[src/rtl/mem_arbiter.sv]
// Two-port memory arbiter: a CPU port and an I/O (DMA) port share one memory.
// Each transfer runs IDLE -> ACCESS -> RESP, giving one transfer per three cycles.
// By default the CPU has priority, and the I/O port is promoted after STARVE_LIMIT losses in a row.
// Define ARB_ROUND_ROBIN_EN to alternate between the ports when both request at once.
module mem_arbiter #(
  parameter int ADDR_W       = 12,
  parameter int DATA_W       = 16,
  parameter int STARVE_LIMIT = 4
) (
  input  logic              clk_i,
  input  logic              reset_i,
  input  logic              cpu_req_i,
  input  logic              cpu_we_i,
  input  logic [0:ADDR_W-1] cpu_addr_i,
  input  logic [0:DATA_W-1] cpu_wdata_i,
  output logic              cpu_ack_o,
  output logic [0:DATA_W-1] cpu_rdata_o,
  input  logic              io_req_i,
  input  logic              io_we_i,
  input  logic [0:ADDR_W-1] io_addr_i,
  input  logic [0:DATA_W-1] io_wdata_i,
  output logic              io_ack_o,
  output logic [0:DATA_W-1] io_rdata_o,
  output logic              mem_r_line_o,
  output logic              mem_w_line_o,
  output logic [0:ADDR_W-1] mem_add_line_o,
  output logic [0:DATA_W-1] mem_wdata_o,
  input  logic [0:DATA_W-1] mem_rdata_i
);

  typedef enum logic [1:0] {IDLE, ACCESS, RESP} state_e;

  state_e              state_q;
  logic                ownerIo_q;
  logic                isWrite_q;
  logic [0:ADDR_W-1]   addr_q;
  logic [0:DATA_W-1]   wdata_q;
  logic                memRead_q;
  logic                memWrite_q;
  logic                cpuAck_q;
  logic                ioAck_q;
  logic [0:DATA_W-1]   cpuRdata_q;
  logic [0:DATA_W-1]   ioRdata_q;

  logic                anyReq;
  logic                grantIo_d;

`ifdef ARB_ROUND_ROBIN_EN
  // Set when the I/O port holds priority for the next simultaneous request.
  logic                rrIoFirst_q;
  logic                rrIoFirst_d;
`else
  localparam logic [3:0] StarveLim = 4'(STARVE_LIMIT);
  logic [3:0]          starveCnt_q;
  logic [3:0]          starveCnt_d;
`endif

  // Arbitration decision for the current IDLE cycle, along with the next value of the fairness state.
  always_comb begin
    anyReq = cpu_req_i | io_req_i;
`ifdef ARB_ROUND_ROBIN_EN
    grantIo_d   = io_req_i & (~cpu_req_i | rrIoFirst_q);
    rrIoFirst_d = rrIoFirst_q;
    if (anyReq) begin
      rrIoFirst_d = ~grantIo_d;
    end
`else
    grantIo_d   = io_req_i & (~cpu_req_i | (starveCnt_q == StarveLim));
    starveCnt_d = starveCnt_q;
    if (!io_req_i || grantIo_d) begin
      starveCnt_d = 4'd0;
    end else if (starveCnt_q != StarveLim) begin
      starveCnt_d = starveCnt_q + 4'd1;
    end
`endif
  end

  // Transfer FSM. All outputs are registered, and reset aborts any transfer in flight.
  always_ff @(posedge clk_i) begin
    if (reset_i) begin
      state_q     <= IDLE;
      ownerIo_q   <= 1'b0;
      isWrite_q   <= 1'b0;
      addr_q      <= '0;
      wdata_q     <= '0;
      memRead_q   <= 1'b0;
      memWrite_q  <= 1'b0;
      cpuAck_q    <= 1'b0;
      ioAck_q     <= 1'b0;
      cpuRdata_q  <= '0;
      ioRdata_q   <= '0;
`ifdef ARB_ROUND_ROBIN_EN
      rrIoFirst_q <= 1'b0;
`else
      starveCnt_q <= 4'd0;
`endif
    end else begin
      case (state_q)
        IDLE: begin
`ifndef ARB_ROUND_ROBIN_EN
          starveCnt_q <= starveCnt_d;
`endif
          if (anyReq) begin
`ifdef ARB_ROUND_ROBIN_EN
            rrIoFirst_q <= rrIoFirst_d;
`endif
            ownerIo_q  <= grantIo_d;
            isWrite_q  <= grantIo_d ? io_we_i : cpu_we_i;
            addr_q     <= grantIo_d ? io_addr_i : cpu_addr_i;
            wdata_q    <= grantIo_d ? io_wdata_i : cpu_wdata_i;
            memRead_q  <= grantIo_d ? ~io_we_i : ~cpu_we_i;
            memWrite_q <= grantIo_d ? io_we_i : cpu_we_i;
            state_q    <= ACCESS;
          end
        end
        ACCESS: begin
          memRead_q  <= 1'b0;
          memWrite_q <= 1'b0;
          if (!isWrite_q) begin
            if (ownerIo_q) begin
              ioRdata_q <= mem_rdata_i;
            end else begin
              cpuRdata_q <= mem_rdata_i;
            end
          end
          cpuAck_q <= ~ownerIo_q;
          ioAck_q  <= ownerIo_q;
          state_q  <= RESP;
        end
        RESP: begin
          cpuAck_q <= 1'b0;
          ioAck_q  <= 1'b0;
          state_q  <= IDLE;
        end
        default: begin
          state_q <= IDLE;
        end
      endcase
    end
  end

  assign cpu_ack_o      = cpuAck_q;
  assign io_ack_o       = ioAck_q;
  assign cpu_rdata_o    = cpuRdata_q;
  assign io_rdata_o     = ioRdata_q;
  assign mem_r_line_o   = memRead_q;
  assign mem_w_line_o   = memWrite_q;
  assign mem_add_line_o = addr_q;
  assign mem_wdata_o    = wdata_q;

endmodule

[config.mk]
export PLATFORM = ihp-sg13g2
export DESIGN_NAME = mem_arbiter
export DESIGN_NICKNAME = d
export VERILOG_FILES = /design/src/rtl/mem_arbiter.sv
export SDC_FILE = /design/constraint.sdc
export NUM_CORES = 1
export LEC_CHECK = 0
export ABC_CLOCK_PERIOD_IN_PS = 1000
export BUFFER_PORTS_ARGS = -buffer_cell sg13g2_buf_4
export CORE_MARGIN = 20
export CORE_UTILIZATION = 50
export CTS_BUF_LIST = sg13g2_buf_2
export DETAILED_ROUTE_END_ITERATION = 12
export GPL_ROUTABILITY_DRIVEN = 0
export PLACE_DENSITY_LB_ADDON = 0.15
export SLEW_MARGIN = 15
export SYNTH_ARGS = -nofsm -noshare
export SYNTH_HDL_FRONTEND = slang
export SYNTH_SLANG_ARGS = --single-unit
export TNS_END_PERCENT = 5
[constraint.sdc]
create_clock -name clk_i -period 1 [get_ports clk_i]
set_input_delay 0.05 -clock clk_i [delete_from_list [all_inputs] [get_ports clk_i]]
set_output_delay 0.05 -clock clk_i [all_outputs]
set_load 0.01 [all_outputs]
==> results.md, run 1 <==
- Vias in the first global route: ~4.1k
- P_leak: approximately 0.23 uW
- Hold Path Class: input pin to flop
- RSZ-0062 raised after global routing: true
- Global-route wire length before repair: between 20 and 30 mm
- Sum Neg Setup Slack: -0.5770 ns
- Most frequent cells in the layout: 153 x buf_4, 72 x tiehi, 68 x dfrbpq_1, 65 x nand2_1, 62 x dlygate4sd3_1
- Clock Pin Slew Worst Setup and Hold Paths: 0.07 ns
- Largest net degree at the start of global routing: 17
- Max_cap viols: 0
- Pwr dens: 574.4 nW/um^2
- Seq/Total Area, Yosys: 50.89%
- Core Region: between 10000 and 15000 sq um
- Row count: 30
- Reg2Reg Depth: 5
- Cells after Synth: 430
- Initial antenna violation count: 0
- Final Worst Setup Slack: -0.1325 ns
- Clk buf depth: 2
- Crit-path max FO: 6
- Area growth from synthesis to layout: 68.82%
- WP data arrival: about 1.3 ns
- Reg-to-reg endpoint: mem_wdata_o[1]
- Startpoint types: flop
- Mapped cell area: between 6000 and 7000 sq um
- Gr usage total: about a tenth
- Die H: between 150 and 200 um
- #FFs+latches synth: 72
- GRT Metal2 Usage: between 20% and 30%
- Fin Clk Skew: approximately 0.011 ns
- Detailed Routing Iterations Pass 1: 4
- Clock latency on the worst-skew pair: 0.32 ns
- Metal3 Track Usage GR: between 10% and 20%
- Fin. Hold Viols: 0
- Ys Warns: 1
- CTS Root Cell: buf_2
- GRT Metal4 Usage: 0.2614%
- Placed Instances: roughly 670
- Multi-input gate area: 3378 sq um
- Fin crit period: about 1.1 ns
- WP data required: about 1.1 ns
- Endpoint type of the worst setup path: flop
- Port-buffer cells: approximately 140
- Clock share of power: roughly 16%
- P_sw: about 1500 uW
- Max-Slew Margin vs Limit: about nine tenths
- Net Sw Frac: a little over a fifth
- Layout Cells excl Fill: around 770
- Antenna Nets Post-Route: 0
- TritonCTS clock tree: built
- Reg2Reg Setup Slack: -0.13 ns
- Via total after detailed routing: approximately 4.7k
- Outcome: finished with violations
- Grt peak-use layer: Metal2
- Total power: 6722 uW
- Overall die width: 157.7 um
- Routed wire per std cell: ~30 um
- Worst vdd ir: ~7.9 mV
- Internal power: between 5000 and 6000 uW
- Storage cell area: roughly 3500 sq um
- Clock sinks: just over 70
- Crit Reg-Reg Startpoint: starveCnt_q[2]
- Initial Util: between 50% and 60%
- Cts bufs inserted: 17
- Critical path type: flop to flop
- Top Ports: 142
- Antenna diode count: 0
- Max Slew Vio Count: 0
- Fin crit share: 113.3%
- Final wirelength: 23.45 mm
- WHS: between 0.03 and 0.04 ns
- # Taps: 0
- Max-fanout violation count: 1
- Average size of a mapped cell: around 16 sq um
- Final setup fails: 20
- Sequential power share: 62.5%
- Initial DRC count: approximately 320
- Residual DRC: 0
- Most common cell after layout, fill and taps aside: buf_4
- CP startpoint: starveCnt_q[2]
- Crit path to: mem_wdata_o[1]
- Peak Freq: ~880 MHz
- Detail Placement HPWL: ~14 mm
- Vias per inst: between 6 and 7
- Slew @ Worst Pin: approximately 0.29 ns
- Distinct cells, synth: 27
- Logic pwr share: between 20% and 30%
- Total gr overflow: 0
- H-tree levels: 4
- Failing checks: fanout limit, setup timing
- Fill cell count: roughly 370
- Nets: ~840
- Total die area: approximately 25000 sq um
- Share of layout cells above drive strength 1: ~36%
[synthesized netlist by cell type (all sizes together)]
library cell,instances,area [sq um]
a21oi,67,607.8
buf,44,524.4
or3,1,12.70
nor2b,5,48.99
inv,7,38.10
nor3,6,68.95
nand2,73,529.8
and3,1,12.70
or2,2,18.14
o21ai,8,72.58
dfrbpq,72,3527
nor2,39,290.3
nand3b,28,355.6
nand2b,3,27.22
nor4,60,653.2
a22oi,3,32.55
a21o,1,12.70
nand3,6,54.43
or4,1,14.52
tiehi,1,7.258
nand4,2,21.77
[state kept, by name (all words and copies together), names as in the netlist]
signal,count
io_rdata_o,16
cpu_ack_o,1
cpu_rdata_o,16
mem_add_line_o,12
mem_r_line_o,1
isWrite_q,1
starveCnt_q,4
mem_wdata_o,16
mem_w_line_o,1
ownerIo_q,1
state_q,2
io_ack_o,1
[worst min path at each step]
| stage | startpoint | to | slack [ns] | depth (start not counted) |
|---|---|---|---|---|
| after global placement | mem_rdata_i[8] | cpu_rdata_o[8] | 0.22 | 3 |
| after detailed placement | mem_rdata_i[13] | cpu_rdata_o[13] | 0.23 | 3 |
| after CTS | cpu_wdata_i[13] | mem_wdata_o[13] | 0.0003 | 4 |
| final | cpu_wdata_i[15] | mem_wdata_o[15] | 0.03 | 4 |
| after global routing | cpu_wdata_i[15] | mem_wdata_o[15] | -0.008 | 4 |
| after floorplan | mem_rdata_i[0] | cpu_rdata_o[0] | 0.16 | 2 |
[metal layers]
layer   wire length (um)  up-vias  part of all wire [%]
Metal1                 -     2158                     -
Metal2             12300     2203                    52
Metal3              8754      364                    37
Metal4              2385        2                    10
Metal5                12        -                 0.051
[critical path: stages (launching register included)]
cell and delay [ns]:
dfrbpq_1 0.19, nor2b_2 0.13, a21o_2 0.23, buf_8 0.12, a21oi_1 0.09, nor4_1 0.20
[stage by stage]
step / util [%] / instance area (sq um) / worst slack, ns
floorplan: - / 7446 / 0.07556
global placement: 72.86 / 9676 / -0.01933
detailed placement: 72.86 / 9676 / -0.05084
CTS: 78.58 / 10440 / -0.00008926
global route: 88.10 / 11700 / -0.2104
finish: 88.10 / 11700 / -0.1325
[timing repair]
item | 4_1_cts | 5_1_grt
endpoints found under the setup margin | 59 | 66
hold buffers | 30 | 32
pin swaps | 2 | 35
setup buffers | 2 | 4
gates resized for setup | 16 | 95
hold endpoints to repair | 48 | 24
gates cloned | 0 | 0
[power by group through the flow]
stage | clock (uW) | sequential (uW) | combinational, uW
final | 1050 | 4200 | 1480
after global routing | 1170 | 4200 | 1560
after CTS | 1050 | 4180 | 1160
after detailed placement | 0 | 4260 | 1060
after global placement | 0 | 4250 | 1040
after floorplan | 0 | 4270 | 479
[logic make-up (layout without fill, tap and decap cells)]
| logic type | after synthesis | after routing | share of synthesized area, % |
|---|---|---|---|
| other cells | 1 | 72 | 0.1047 |
| compound gates | 79 | 79 | 10.47 |
| buf+inv | 51 | 315 | 8.115 |
| flops | 72 | 72 | 50.89 |
| simple gates | 227 | 227 | 30.42 |
[layout make-up]
type / count / share of cell area (%)
multi-input combinational: 306 / 28.87
timing repair buffer: 283 / 34.44
inverter: 7 / 0.3256
clock inverter: 8 / 0.3721
sequential: 72 / 30.21
clock buffer: 17 / 1.318
tie: 72 / 4.466
No activity file was read; power rests on OpenSTA's default activity.
==> run 2: changes to the inputs <==
- CORE_UTILIZATION: 50 -> 45
==> run 2 against run 1 <==
  * The run still ends with fanout limit, setup timing unresolved
  * Worst setup slack gained 0.11 ns
  * Via count down 9.6%
  * Largest cell class unchanged
  * Clock skew increased by 0.00054 ns
  * Register-to-register slack better by 0.11 ns
  * Critical path type unchanged
  * Combinational power decreased by 5%
==> results.md, run 2 (synthesized netlist as in run 1, its figures left out) <==
- Max Slew Vio Count: 0
- Critical path depth: 6
- Nets: ~840
- Initial DRC count: 204
- CTS Root Cell: buf_2
- Crit Reg-Reg Startpoint: state_q[1]
- Max_cap viols: 0
- Cts bufs inserted: 17
- Hold_sp: cpu_addr_i[2]
- Most frequent cells in the layout: 150 x buf_4, 72 x nand2_1, 72 x tiehi, 68 x dfrbpq_1, 62 x dlygate4sd3_1
- Max-fanout violation count: 1
- Crit path buffers/inverters: 2
- Multi-input gate area: around 3200 sq um
- WP data required: about 1.2 ns
- WP data arrival: between 1 and 1.5 ns
- Overall die width: 164.1 um
- Metal3 Track Usage GR: 13.34%
- Crit path max-delay family: simple AND/OR/NAND/NOR gates
- Fin crit share: 102.7%
- P_leak: 0.3239 uW
- Endpoint type of the worst setup path: flop
- Global-route wire length before repair: 27.33 mm
- Share of layout cells above drive strength 1: a little under a third
- Worst vdd ir: roughly 10 mV
- Area growth from synthesis to layout: 66.28%
- Final Worst Setup Slack: -0.02671 ns
- Detail Placement HPWL: around 14 mm
- Vias per inst: between 5 and 6
- Clock sinks: just over 70
- Fill cell count: 600
- Peak Freq: around 970 MHz
- Reg-to-reg endpoint: mem_add_line_o[10]
- Final wirelength: between 15 and 20 mm
- Sum Neg Setup Slack: -0.05742 ns
- Core Region: ~15000 sq um
- Grt peak-use layer: Metal2
- Top Ports: 142
- Setup WS pre-CTS: -0.1138 ns
- Clk buf depth: 2
- Max incr delay on CP: ~0.22 ns
- Fin crit period: 1.027 ns
- Most common cell after layout, fill and taps aside: buf_4
- Detailed Routing Iterations Pass 1: 4
- Crit-path max FO: 8
- H-tree levels: 4
- Row count: 32
- Routed wire per std cell: ~26 um
- Total gr overflow: 0
- Largest net degree at the start of global routing: 17
- Hold Path Class: input pin to flop
- Clock Pin Slew Worst Setup and Hold Paths: approximately 0.060 ns
- Clock latency on the worst-skew pair: roughly 0.32 ns
- Initial Util: 46.27%
- TritonCTS clock tree: built
- Initial antenna violation count: 0
- Pwr dens: ~570 nW/um^2
- Antenna Nets Post-Route: 0
- Critical Path Slowest Stage Cell: dfrbpq_2
- Fin Clk Skew: around 0.011 ns
- GRT Metal2 Usage: 23.34%
- Fin. Hold Viols: 0
- Final setup fails: 4
- Vias in the first global route: roughly 4.1k
- Die H: about 160 um
- Slew @ Worst Pin: approximately 0.24 ns
- RSZ-0062 raised after global routing: true
- Reg2Reg Setup Slack: -0.03 ns
- Startpoint types: flop
- GRT Metal4 Usage: less than 1%
- Antenna diode count: 0
- Hold EP: mem_add_line_o[2]
- Worst hold stages: 4
- Worst-path cell chain: nor2_2 > nand2_2 > buf_4 > buf_4 > nor4_1 > nor4_1
- Total die area: roughly 27000 sq um
- Via total after detailed routing: approximately 4.3k
- Storage cell area: 3534 sq um
- Failing checks: fanout limit, setup timing
- Gr usage total: 8.926%
- # Taps: 0
- Reg2Reg Depth: 6
- Critical path type: flop to flop
- Outcome: finished with violations
- Max-Slew Margin vs Limit: between 90% and 100%
- Port-buffer cells: 141
- Residual DRC: 0
## run 2: cell type report
class	count	area share, %
Clock buffer	17	1.338
Clock inverter	8	0.3778
Multi-Input combinational cell	306	28.01
Sequential cell	72	30.67
Inverter	7	0.3306
Timing Repair Buffer	284	34.74
Tie cell	72	4.534
## run 2: worst max path at each step
stage	startpoint	to
final	state_q[1]	mem_add_line_o[10]
after global placement	state_q[0]	mem_wdata_o[15]
after CTS	state_q[0]	mem_wdata_o[14]
after global routing	state_q[1]	mem_add_line_o[10]
after detailed placement	state_q[0]	mem_add_line_o[5]
after floorplan	starveCnt_q[2]	mem_add_line_o[10]
## run 2: tightest hold or removal path: cells and delay by family
family	cells	cell delay (ns)
buf+inv	1	0.06
compound gates	1	0.06
simple gates	2	0.15
## run 2: report_power, final
part / switching [uW] / internal, uW / total, uW
Sequential: 87.6 / 4110 / 4200
Combinational: 617 / 782 / 1400
Clock: 649 / 354 / 1000
Total: 1350 / 5250 / 6600
## run 2: metal layers
layer | up-vias | wire (um)
Metal5 | - | 10
Metal4 | 2 | 943
Metal3 | 157 | 7892
Metal2 | 1948 | 10740
Metal1 | 2164 | -
## run 2: timing repair
item                       4_1_cts  5_1_grt
hold endpoints to repair        50       25
resized for setup               11       72
pin swaps                        0       30
hold buffers                    34       28
setup buffers                    0        6
setup endpoints to repair       17       58
## run 2: per-stage QoR
| stage | utilization, % | total power, uW | cells | hold slack (ns) | area (sq um) |
|---|---|---|---|---|---|
| 5_1_grt | 76.94 | 6852 | 766 | -0.004610 | 11530 |
| 4_1_cts | 69.72 | 6355 | 732 | 0.001806 | 10440 |
| 2_1_floorplan | - | 4747 | 501 | 0.1558 | 7446 |
| 6_report | 76.94 | 6600 | 766 | 0.02147 | 11530 |
| 3_3_place_gp | 64.27 | 5267 | 672 | 0.2223 | 9627 |
| 3_5_place_dp | 64.32 | 5293 | 673 | 0.2258 | 9634 |
==> run 3: changes to the inputs <==
- CAP_MARGIN: unset -> 25
- RECOVER_POWER: unset -> 100
==> run 3 against run 2 <==
  * The flow still finishes with violations (fanout limit, setup timing)
  * Maximum frequency down 0.55%
  * Utilization down 0.097 points
  * Sequential power about the same
  * Die area unchanged
  * Worst setup slack worse by 0.0057 ns
  * Register-to-register slack about the same
  * Non-clock buffer count unchanged
  * Critical path depth unchanged
  * Critical path type unchanged
==> results.md, run 3 (synthesized netlist as in run 1, its figures left out) <==
- Port-buffer cells: 141
- Initial DRC count: ~230
- WP data required: ~1.2 ns
- Fill cell count: approximately 600
- Die H: 164.1 um
- Failing checks: fanout limit, setup timing
- Final Worst Setup Slack: -0.03243 ns
- Core Region: ~15000 sq um
- Via total after detailed routing: 4250
- Vias in the first global route: 4113
- Global-route wire length before repair: 27.33 mm
- Final setup fails: 4
- Most frequent cells in the layout: 145 x buf_4, 72 x nand2_1, 72 x tiehi, 68 x dfrbpq_1, 62 x dlygate4sd3_1
- Nets: between 800 and 900
- Fin crit period: ~1.0 ns
- Clock sinks: 72
- Fin crit share: 103.2%
- Most common cell after layout, fill and taps aside: buf_4
- Detailed Routing Iterations Pass 1: 4
- Cts bufs inserted: 17
- Top Ports: around 140
- Clock latency on the worst-skew pair: between 0.3 and 0.4 ns
- Hold Path Class: input pin to flop
- Largest net degree at the start of global routing: 17
- Peak Freq: ~970 MHz
- Clk buf depth: 2
- Max-Slew Margin vs Limit: about nine tenths
- P_leak: ~0.32 uW
- Antenna Nets Post-Route: 0
- Worst-path cell chain: nor2_2 > nand2_2 > buf_4 > buf_4 > nor4_1 > nor4_1
- H-tree levels: 4
- Startpoint types: flop
- WP data arrival: 1.24 ns
- RSZ-0062 raised after global routing: true
- TritonCTS clock tree: built
- Critical Path Slowest Stage Cell: dfrbpq_2
- CTS Root Cell: buf_2
- Detail Placement HPWL: approximately 14 mm
- Layout Cells excl Fill: approximately 770
- Outcome: finished with violations
- Max-fanout violation count: 1
- Critical path type: flop to flop
- Max Slew Vio Count: 0
- Endpoint type of the worst setup path: flop
- Residual DRC: 0
- Total power: approximately 6600 uW
- Worst vdd ir: roughly 9.9 mV
- Crit path max-delay family: simple AND/OR/NAND/NOR gates
- Pwr dens: between 500 and 600 nW/um^2
- Slew @ Worst Pin: between 0.2 and 0.25 ns
- Sum Neg Setup Slack: -0.07366 ns
- Final wirelength: between 15 and 20 mm
- Crit path buffers/inverters: 2
- Row count: 32
- Crit-path max FO: 8
- Area growth from synthesis to layout: 66.07%
- Gr usage total: 8.926%
- Total gr overflow: 0
- Fin. Hold Viols: 0
- Clock Pin Slew Worst Setup and Hold Paths: about 0.06 ns
- Vias per inst: 5.548
- Total die area: 26930 sq um
- Routed wire per std cell: 25.56 um
- Antenna diode count: 0
- # Taps: 0
- Max_cap viols: 0
- Max incr delay on CP: 0.22 ns
- Initial antenna violation count: 0
- Placed Instances: between 600 and 700
- Overall die width: roughly 160 um
- Fin Clk Skew: about 0.011 ns
- Initial Util: 46.27%
- Share of layout cells above drive strength 1: 31.07%
- Util after Layout: roughly three quarters
-- run 3: layer usage --
layer   wire length, um  global-route usage [%]
Metal3             7892                   13.34
Metal5               10                       0
Metal4              927                  0.2223
Metal2            10750                   23.34
-- run 3: path summary, 6_finish.rpt --
path                   from                 end  slack [ns]  cells past startpoint
max              state_q[1]  mem_add_line_o[10]       -0.03                      6
min           cpu_addr_i[2]   mem_add_line_o[2]        0.02                      4
max reg2reg      state_q[1]  mem_add_line_o[10]       -0.03                      6
min reg2reg  cpu_rdata_o[2]      cpu_rdata_o[2]        0.31                      2
-- run 3: metrics by stage --
step | hold slack (ns) | cell area [sq um] | setup WS (ns)
floorplan | 0.1558 | 7446 | 0.07556
global placement | 0.2223 | 9627 | 0.0005154
detailed placement | 0.2258 | 9634 | -0.1138
CTS | 0.001806 | 10440 | -0.002677
global route | -0.004610 | 11510 | -0.1054
finish | 0.02016 | 11510 | -0.03243
-- run 3: cell type report --
type	instances	area [sq um]	area share [%]
clock buffer	17	154.2	1.340
timing repair buffer	284	3990	34.66
tie	72	522.5	4.540
clock inverter	8	43.55	0.3783
inverter	7	38.10	0.3310
sequential	72	3534	30.71
multi-input combinational	306	3228	28.04
-- run 3: repair_timing --
action / CTS / global route
setup buffers: 0 / 6
setup endpoints to repair: 17 / 58
resized for setup: 11 / 72
endpoints found under the hold margin: 50 / 25
pin swaps: 0 / 30
hold buffers: 34 / 28
-- run 3: power by group --
| part | switching [uW] | internal (uW) |
|---|---|---|
| registers | 86.5 | 4110 |
| logic | 616 | 778 |
| clock network | 650 | 354 |
| total | 1350 | 5240 |
-- run 3: worst reg2reg max path: stages (launching register included) --
cell	delay, ns
dfrbpq_2	0.22
nor2_2	0.12
nand2_2	0.11
buf_4	0.12
buf_4	0.10
nor4_1	0.17
nor4_1	0.08
